File: config.mk
export PLATFORM = ihp-sg13g2
export DESIGN_NAME = operand_serializer
export DESIGN_NICKNAME = d
export VERILOG_FILES = /design/src/rtl/operand_serializer.sv
export SDC_FILE = /design/constraint.sdc
export NUM_CORES = 1
export LEC_CHECK = 0
export BUFFER_PORTS_ARGS = -buffer_cell sg13g2_buf_2
export CAP_MARGIN = 0
export CORE_AREA = 20 20 83 86
export CTS_CLUSTER_SIZE = 6
export DETAILED_ROUTE_END_ITERATION = 6
export DIE_AREA = 0 0 103 106
export GPL_TIMING_DRIVEN = 0
export SLEW_MARGIN = 20
export SYNTH_ARGS = -nofsm -noshare
export SYNTH_HDL_FRONTEND = slang
export SYNTH_SLANG_ARGS = --single-unit
File: constraint.sdc
create_clock -name clk -period 1.13 [get_ports clk]
set_clock_uncertainty 0.05 [all_clocks]
set_input_delay 0.226 -clock clk [delete_from_list [all_inputs] [get_ports clk]]
set_output_delay 0.226 -clock clk [all_outputs]
set_load 0.03 [all_outputs]
File: src/rtl/operand_serializer.sv
// Serializes (a, b) operand pairs LSB-first for the bit-serial summator, with a
// trailing zero flush bit per frame and a one-entry hold register for back-to-back frames.
module operand_serializer #(
  parameter int unsigned reglength = 3
) (
  input  logic                 clk,
  input  logic                 rst,
  input  logic                 in_valid,
  output logic                 in_ready,
  input  logic [reglength-1:0] in_a,
  input  logic [reglength-1:0] in_b,
  output logic                 bit_valid,
  output logic                 bit_a,
  output logic                 bit_b,
  output logic                 bit_first,
  output logic                 bit_last,
  output logic                 busy
);

  localparam int unsigned cnt_w = (reglength < 1) ? 1 : $clog2(reglength + 1);
  localparam logic [cnt_w-1:0] cnt_last = cnt_w'(reglength);

  typedef enum logic {
    IDLE  = 1'b0,
    SHIFT = 1'b1
  } state_t;

  state_t               state;
  logic [reglength-1:0] sa;
  logic [reglength-1:0] sb;
  logic [reglength-1:0] ha;
  logic [reglength-1:0] hb;
  logic                 hold_v;
  logic [cnt_w-1:0]     cnt;
  logic                 accept;

  assign accept = in_valid && in_ready;

  // All outputs decode registered state only; the sole input-facing output is in_ready.
  assign in_ready  = !hold_v;
  assign bit_valid = (state == SHIFT);
  assign bit_a     = sa[0];
  assign bit_b     = sb[0];
  assign bit_first = bit_valid && (cnt == '0);
  assign bit_last  = bit_valid && (cnt == cnt_last);
  assign busy      = bit_valid || hold_v;

  always_ff @(posedge clk) begin
    if (rst) begin
      state  <= IDLE;
      sa     <= '0;
      sb     <= '0;
      ha     <= '0;
      hb     <= '0;
      hold_v <= 1'b0;
      cnt    <= '0;
    end else if (state == IDLE) begin
      if (accept) begin
        sa    <= in_a;
        sb    <= in_b;
        cnt   <= '0;
        state <= SHIFT;
      end
    end else if (cnt != cnt_last) begin
      sa  <= sa >> 1;
      sb  <= sb >> 1;
      cnt <= cnt + cnt_w'(1);
      if (accept) begin
        ha     <= in_a;
        hb     <= in_b;
        hold_v <= 1'b1;
      end
    end else begin
      // Flush cycle: the held pair wins, else a fresh offer bypasses the hold, else go idle.
      cnt <= '0;
      if (hold_v) begin
        sa     <= ha;
        sb     <= hb;
        hold_v <= 1'b0;
      end else if (accept) begin
        sa <= in_a;
        sb <= in_b;
      end else begin
        state <= IDLE;
      end
    end
  end

endmodule

==> metrics.txt, run 1 <==
outcome=complete, no violations; global-route wire length before repair=4410 um; Yosys top cell by area=dfrbpq_1; total iterations of the first detailed-routing run=4; routed wire length=2770 um; Synth Warn #=1; top-area cell type share of the netlist area=0.526; Hold Path Class=input pin to flip-flop; area of the die=approximately 0.011 mm^2; R2R Path Start=hold_v; die extent in y=between 100 and 150 um; DR vias=645; initial antenna violation count=0; DP HPWL=2110 um; die width=between 100 and 150 um; Clock transition at path regs=0.05 ns; required time worst endpoint=1.12 ns; I/O Buffers=15; Synth Register Bits=16; I/O pins=16; clock sinks=16; total track usage=0.0391; initial core utilization=0.395; Syn Std Cell Area=around 0.0015 mm^2; Tap Count=0; final core occ=0.486; max-fanout violation count=0; Post-synth top flop=dfrbpq_1; CP max stage delay=0.22 ns; GR Overflow Total=0; final hold violation count=0; register area share after synthesis=0.526; Area growth, synth to finish=23.0%; fin crit share=0.922; largest net degree at the start of global routing=9; pre-CTS WS=-0.0621 ns; Final nets=around 130; Synth cell types=22; drt via density=about 5.4; placed inst area=around 0.0018 mm^2; f_max=just under 1 GHz; WL/cell=around 23 um; Inserted Clock Buffers=5; PwrDens=656 mW/mm^2; Core Region=about 0.0038 mm^2; Crit. Startpoint=hold_v; Placed Cells=115; CP max FO=8; residual DRC count=0; Syn Inst Count=82; Arrival @ worst endpoint=around 1.0 ns; gpl congestion=0.473; fin. max-slew vios=0; Clock Path Buffers=2; std cell rows=16; final instance area=between 0.0015 and 0.002 mm^2; Setup violations, final=0; Slew @ Worst Pin=0.233 ns; max capacitance violation total=0; Worst slew margin=0.907; RSZ-0062 raised after global routing=false; crit-path cells=nand2b_1, buf_8, buf_2, mux2_1, nor2_1, nor4_1; Hold Buf Count CTS=0; hold path start=rst; post-route insts no fill=120; diode count=0; H-tree Lvls=2; Initial DRC Count=between 40 and 50; CP Class=flip-flop to flip-flop; synthesized area per cell=18.2 um^2; P_leak=between 100 and 150 nW; clock insertion delay at the later pin of the skew report=0.19 ns; number of global-route vias before repair=between 600 and 700; Setup crit start kind=flip-flop; post-route setup slack=slightly below 0.09 ns; Tmin final=approximately 1.0 ns; clk root buf=buf_2; Worst VDD drop=4780 uV; most common library cells after synthesis=dfrbpq_1 (16), nor2_1 (16), mux2_1 (12); Final ANT Viol Nets=0; share of cells above drive strength 1=0.258; Crit. End Element=flip-flop; Synth area leaders=dfrbpq_1 (53%), mux2_1 (15%), nor2_1 (7.8%); CP max-delay cell=dfrbpq_2; Post-CTS Setup Bufs=0; Setup TNS=0 ns; CTS tree=built
-- flip-flops by register name, summed over array words and instances, names as in the netlist --
name       count
bit_valid      1
cnt            2
ha             3
hb             3
hold_v         1
sa             3
sb             3
-- through the flow --
step	hold WS, ns	power, mW
after CTS	0.155	1.20
after global routing	0.156	1.25
final	0.170	1.20
after detailed placement	0.260	0.990
after global placement	0.250	0.982
after floorplan	0.229	0.939
-- worst max-delay path: cells and delay by family (launching register included) --
| kind | cells | cell delay [ns] |
|---|---|---|
| buffers and inverters | 2 | 0.22 |
| DFF | 1 | 0.22 |
| muxes | 1 | 0.16 |
| and+or+nand+nor | 3 | 0.25 |
-- metal layers --
metal / vias up / global-route usage / routed length (um)
Metal2: 282 / 0.109 / 1600
Metal5: - / 0 / 0
Metal4: 0 / 0 / 35
Metal3: 8 / 0.0556 / 1130
Metal1: 355 / - / -
-- where the power goes --
part	internal, mW	switching, mW
logic	0.0785	0.0837
registers	0.808	0.0161
clock network	0.0875	0.128
total	0.974	0.227
-- layout make-up --
| cell class | count | area, um^2 |
|---|---|---|
| tie | 16 | 116 |
| sequential | 16 | 787 |
| clock buffer | 5 | 45.4 |
| fill | 241 | 1940 |
| multi-input combinational | 60 | 653 |
| timing repair buffer | 18 | 167 |
| inverter | 2 | 18.1 |
| buffer | 3 | 45.4 |
-- cell usage in the layout (no fill, tap or decap), drive strengths merged --
master	instances
buf	26
nor2	16
tiehi	16
dfrbpq	16
mux2	12
nor2b	6
a21oi	5
nand2	5
nor4	4
nand4	2
nor3	2
a22oi	2
inv	2
nand2b	2
nand3b	1
and2	1
nand3	1
o21ai	1
-- kinds of logic after synthesis --
logic type	count (synthesis)	synth area share
flops	16	0.526
other cells	1	0.00487
buf+inv	5	0.0414
simple gates	40	0.230
compound gates	8	0.0511
mux	12	0.146
-- timing repair --
item	4_1_cts	5_1_grt
pin swaps	0	0
gates resized for setup	3	5
setup endpoints to repair	8	6
-- path summary, 6_finish.rpt --
check / cells past startpoint / end / slack, ns
setup reg to reg: 6 / sb[0] / 0.09
hold / removal: 2 / hold_v / 0.17
hold reg to reg: 2 / sa[0] / 0.27
setup / recovery: 6 / sb[0] / 0.09
Note: power is estimated with default switching activity, not from simulation.
==> run 2, diff against run 1 <==
Settings changed: PLACE_DENSITY from default to 0.61.
==> metrics.txt, run 2 (synthesis gave the netlist of run 1 again) <==
outcome=complete, no violations (unchanged); final-layout fill cell count=231 (was 241); Hold Path Stages=2 (unchanged); RSZ-0062 raised after global routing=false (unchanged); Slew @ Worst Pin=0.264 ns (was 0.233 ns); CP Class=flip-flop to flip-flop (unchanged); GR Overflow Total=0 (unchanged); DR vias=651 (was 645); Core Region=0.00377 mm^2 (unchanged); clock insertion delay at the later pin of the skew report=0.18 ns (was 0.19 ns); gpl congestion=0.470 (was 0.473); R2R Path End=sa[1] (was sb[0]); CTS tree=built (unchanged); Arrival @ worst endpoint=1.06 ns (was 1.03 ns); most common cell after layout, fill and taps aside=buf_2 (unchanged); initial antenna violation count=0 (unchanged); Clock Path Buffers=2 (unchanged); clk root buf=buf_2 (unchanged); total iterations of the first detailed-routing run=4 (unchanged); Setup crit start kind=flip-flop (unchanged); I/O Buffers=15 (unchanged); Crit. Startpoint=hold_v (unchanged); Tmin final=1.07 ns (was 1.04 ns); Area growth, synth to finish=21.8% (was 23.0%); Crit. End Element=flip-flop (unchanged); PwrDens=657 mW/mm^2 (was 656 mW/mm^2); I/O pins=16 (unchanged); max capacitance violation total=0 (unchanged); Inserted Clock Buffers=5 (unchanged); max-fanout violation count=0 (unchanged); DP HPWL=2000 um (was 2110 um); post-route insts no fill=120 (unchanged); hold path start=rst (unchanged); CP max FO=8 (unchanged); initial core utilization=0.395 (unchanged); global-route wire length before repair=4230 um (was 4410 um); die extent in y=106 um (unchanged); routed wire length=2600 um (was 2770 um); largest net degree at the start of global routing=9 (unchanged); area of the die=0.0109 mm^2 (unchanged); share of cells above drive strength 1=0.242 (was 0.258); Worst slew margin=0.895 (was 0.907); FF/Latch Area=786 um^2 (was 787 um^2); diode count=0 (unchanged); final instance area=0.00181 mm^2 (was 0.00183 mm^2); fin crit share=0.949 (was 0.922); fin. max-slew vios=0 (unchanged); Clock transition at path regs=0.05 ns (about the same); pre-CTS WS=-0.0481 ns (was -0.0621 ns); internal reg-to-reg setup slack=0.06 ns (was 0.09 ns); residual DRC count=0 (unchanged); Multi-input gate area=642 um^2 (was 653 um^2); placed inst area=0.00176 mm^2 (unchanged); std cell rows=16 (unchanged); Post-CTS Setup Bufs=0 (unchanged); drt via density=5.43 (was 5.38); H-tree Lvls=2 (unchanged); Worst VDD drop=4420 uV (was 4780 uV); total track usage=0.0376 (was 0.0391); Hold Path End=hold_v (unchanged); Initial DRC Count=16 (was 46); f_max=0.932 GHz (was 0.960 GHz); Final nets=131 (unchanged); number of global-route vias before repair=696 (was 666); post-route setup slack=0.0574 ns (was 0.0884 ns); P_leak=128 nW (was 126 nW); Power Total=1.19 mW (was 1.20 mW); Hold Path Class=input pin to flip-flop (unchanged); required time worst endpoint=1.11 ns (was 1.12 ns); worst-case reg-to-reg path depth=6 (unchanged); Final ANT Viol Nets=0 (unchanged); Tap Count=0 (unchanged); most frequent cells in the layout=buf_2 (22), nor2_1 (16), tiehi (16) (was buf_2 (21), nor2_1 (16), tiehi (16)); clock sinks=16 (unchanged); Setup TNS=0 ns (unchanged); die width=103 um (unchanged); Setup violations, final=0 (unchanged); WL/cell=21.6 um (was 23.1 um); Hold WS=0.165 ns (was 0.170 ns); Placed Cells=115 (unchanged); R2R Path Start=hold_v (unchanged); final core occ=0.481 (was 0.486); final hold violation count=0 (unchanged)
## run 2: cell count changes in the layout (fill, tap and decap cells not counted)
cell,delta
nor4_2,-1
dfrbpq_2,-1
nor4_1,+1
buf_4,-1
dfrbpq_1,+1
buf_2,+1
## run 2: power breakdown
part           internal [mW]  total [mW]  switching [mW]
sequential             0.807       0.822          0.0147
combinational         0.0766       0.159          0.0824
clock                 0.0874       0.210           0.123
## run 2: layer usage
metal,routed length [um],global-route usage,share of wire
Metal5,4,0,0.0015
Metal4,58,0,0.022
Metal3,1050,0.0520,0.41
Metal2,1480,0.107,0.57
## run 2: worst max path at each step
stage          endpoint  slack (ns)
4_1_cts           sa[1]        0.02
3_5_place_dp      sa[1]       -0.05
2_1_floorplan  bit_last        0.17
5_1_grt        bit_last       0.008
3_3_place_gp      hb[1]        0.19
6_report          sa[1]        0.06
## run 2: final cells by class
type	instances	share of cell area
Sequential cell	16	0.433
Multi-Input combinational cell	60	0.354
Timing Repair Buffer	18	0.0890
Tie cell	16	0.0640
Clock buffer	5	0.0250
Buffer	3	0.0250
Inverter	2	0.0100
## run 2: what timing repair did
action / 4_1_cts / 5_1_grt
gates resized for setup: 3 / 2
endpoints found under the setup margin: 6 / 6
hold buffers: 0 / 0
## run 2: critical path, cell delays in order, from the launching register on
cell,delay (ns)
dfrbpq_2,0.22
nand2b_1,0.11
buf_8,0.09
buf_2,0.13
mux2_1,0.15
nor2_1,0.04
nor4_1,0.13
==> run 3, diff against run 2 <==
Settings changed: PLACE_DENSITY 0.61 to 0.6.
==> metrics.txt, run 3 (synthesis gave the netlist of run 1 again) <==
I/O Buffers=15 (unchanged); Worst VDD drop=3260 uV (was 4420 uV); WP buf/inv=2 (unchanged); Placed Cells=115 (unchanged); area of the die=0.0109 mm^2 (unchanged); global-route wire length before repair=4020 um (was 4230 um); CP max FO=8 (unchanged); routed wire length=2620 um (was 2600 um); std cell rows=16 (unchanged); CTS tree=built (unchanged); largest net degree at the start of global routing=9 (unchanged); I/O pins=16 (unchanged); pre-CTS WS=-0.0147 ns (was -0.0481 ns); H-tree Lvls=2 (unchanged); final-layout fill cell count=234 (was 231); Tap Count=0 (unchanged); Arrival @ worst endpoint=1.06 ns (about the same); outcome=complete, no violations (unchanged); Final nets=131 (unchanged); max capacitance violation total=0 (unchanged); Hold Path Stages=2 (unchanged); Setup crit start kind=flip-flop (unchanged); post-route setup slack=0.0625 ns (was 0.0574 ns); Clock transition at path regs=0.06 ns (was 0.05 ns); initial antenna violation count=0 (unchanged); number of cells on the critical path=6 (unchanged); Hold Buf Count CTS=0 (unchanged); Metal3 wire len=1040 um (was 1050 um); total iterations of the first detailed-routing run=4 (unchanged); clock sinks=16 (unchanged); worst-case reg-to-reg path depth=6 (unchanged); drt via density=5.38 (was 5.43); Worst slew margin=0.890 (was 0.895); Metal4 wire length=77 um (was 58 um); Slew @ Worst Pin=0.275 ns (was 0.264 ns); CP max stage delay=0.24 ns (was 0.22 ns); Crit. End Element=flip-flop (unchanged); GR Overflow Total=0 (unchanged); Clock Path Buffers=2 (unchanged); Gates resized, CTS repair=3 (unchanged); Worst path top cell family by delay=simple AND/OR/NAND/NOR gates (unchanged); DP HPWL=2000 um (about the same); fin. max-slew vios=0 (unchanged); Core Region=0.00377 mm^2 (unchanged); most frequent cells in the layout=buf_2 (22), nor2_1 (16), dfrbpq_1 (16), tiehi (16), mux2_1 (12) (was buf_2 (22), nor2_1 (16), tiehi (16)); Final ANT Viol Nets=0 (unchanged); most common cell after layout, fill and taps aside=buf_2 (unchanged); CP max-delay cell=dfrbpq_1 (was dfrbpq_2); Inserted Clock Buffers=5 (unchanged); Area growth, synth to finish=21.7% (was 21.8%); WL/cell=21.8 um (was 21.6 um); Hold Path Class=input pin to flip-flop (unchanged); number of global-route vias before repair=649 (was 696); die extent in y=106 um (unchanged); Post-CTS Setup Bufs=0 (unchanged); Setup violations, final=0 (unchanged); crit-path cells=nand2b_1, buf_8, buf_2, mux2_1, nor2_1, nor4_1 (unchanged); RSZ-0062 raised after global routing=false (unchanged); clock insertion delay at the later pin of the skew report=0.19 ns (was 0.18 ns); total track usage=0.0359 (was 0.0376); required time worst endpoint=1.12 ns (was 1.11 ns); clk root buf=buf_2 (unchanged); final hold violation count=0 (unchanged); placed inst area=0.00176 mm^2 (unchanged); Tmin final=1.07 ns (about the same); Metal2 WL=1500 um (was 1480 um); gpl congestion=0.473 (was 0.470); Hold WS=0.159 ns (was 0.165 ns); P_leak=128 nW (about the same); die width=103 um (unchanged); Power Total=1.20 mW (was 1.19 mW); final instance area=0.00181 mm^2 (about the same); CP Class=flip-flop to flip-flop (unchanged); f_max=0.937 GHz (was 0.932 GHz); PwrDens=660 mW/mm^2 (was 657 mW/mm^2); share of cells above drive strength 1=0.233 (was 0.242); residual DRC count=0 (unchanged); post-route insts no fill=120 (unchanged); diode count=0 (unchanged); initial core utilization=0.395 (unchanged); DR vias=645 (was 651); Initial DRC Count=15 (was 16); fin crit share=0.945 (was 0.949); max-fanout violation count=0 (unchanged)
run 3: cell types whose count changed in the layout (fill, tap and decap cells not counted):
cell,before,now
dfrbpq_1,15,16
dfrbpq_2,1,0
run 3: layer usage:
layer   global-route usage  part of all wire
Metal2               0.100              0.57
Metal3              0.0510              0.40
Metal4                   0             0.029
Metal5                   0                 0
run 3: cell type report:
class | instances | area [um^2] | area share
plain buffers | 3 | 45.4 | 0.0250
clock buffers | 5 | 45.4 | 0.0250
inverters | 2 | 18.1 | 0.0100
multi-input cells | 60 | 642 | 0.354
flip-flops and latches | 16 | 784 | 0.432
tie cells | 16 | 116 | 0.0641
repair buffers | 18 | 161 | 0.0891
run 3: worst paths after layout:
check	endpoint	from	slack (ns)
hold reg to reg	sa[1]	ha[1]	0.27
setup reg to reg	sb[1]	hold_v	0.06
hold / removal	hold_v	rst	0.16
setup / recovery	sb[1]	hold_v	0.06
run 3: through the flow:
stage                      util  setup TNS [ns]
final                     0.480               0
after floorplan               -               0
after global routing      0.480               0
after global placement    0.460               0
after CTS                 0.479               0
after detailed placement  0.465         -0.0277
run 3: power by group:
part,total (mW),internal [mW],switching [mW]
Clock,0.217,0.0876,0.129
Sequential,0.821,0.806,0.0150
Combinational,0.158,0.0766,0.0812
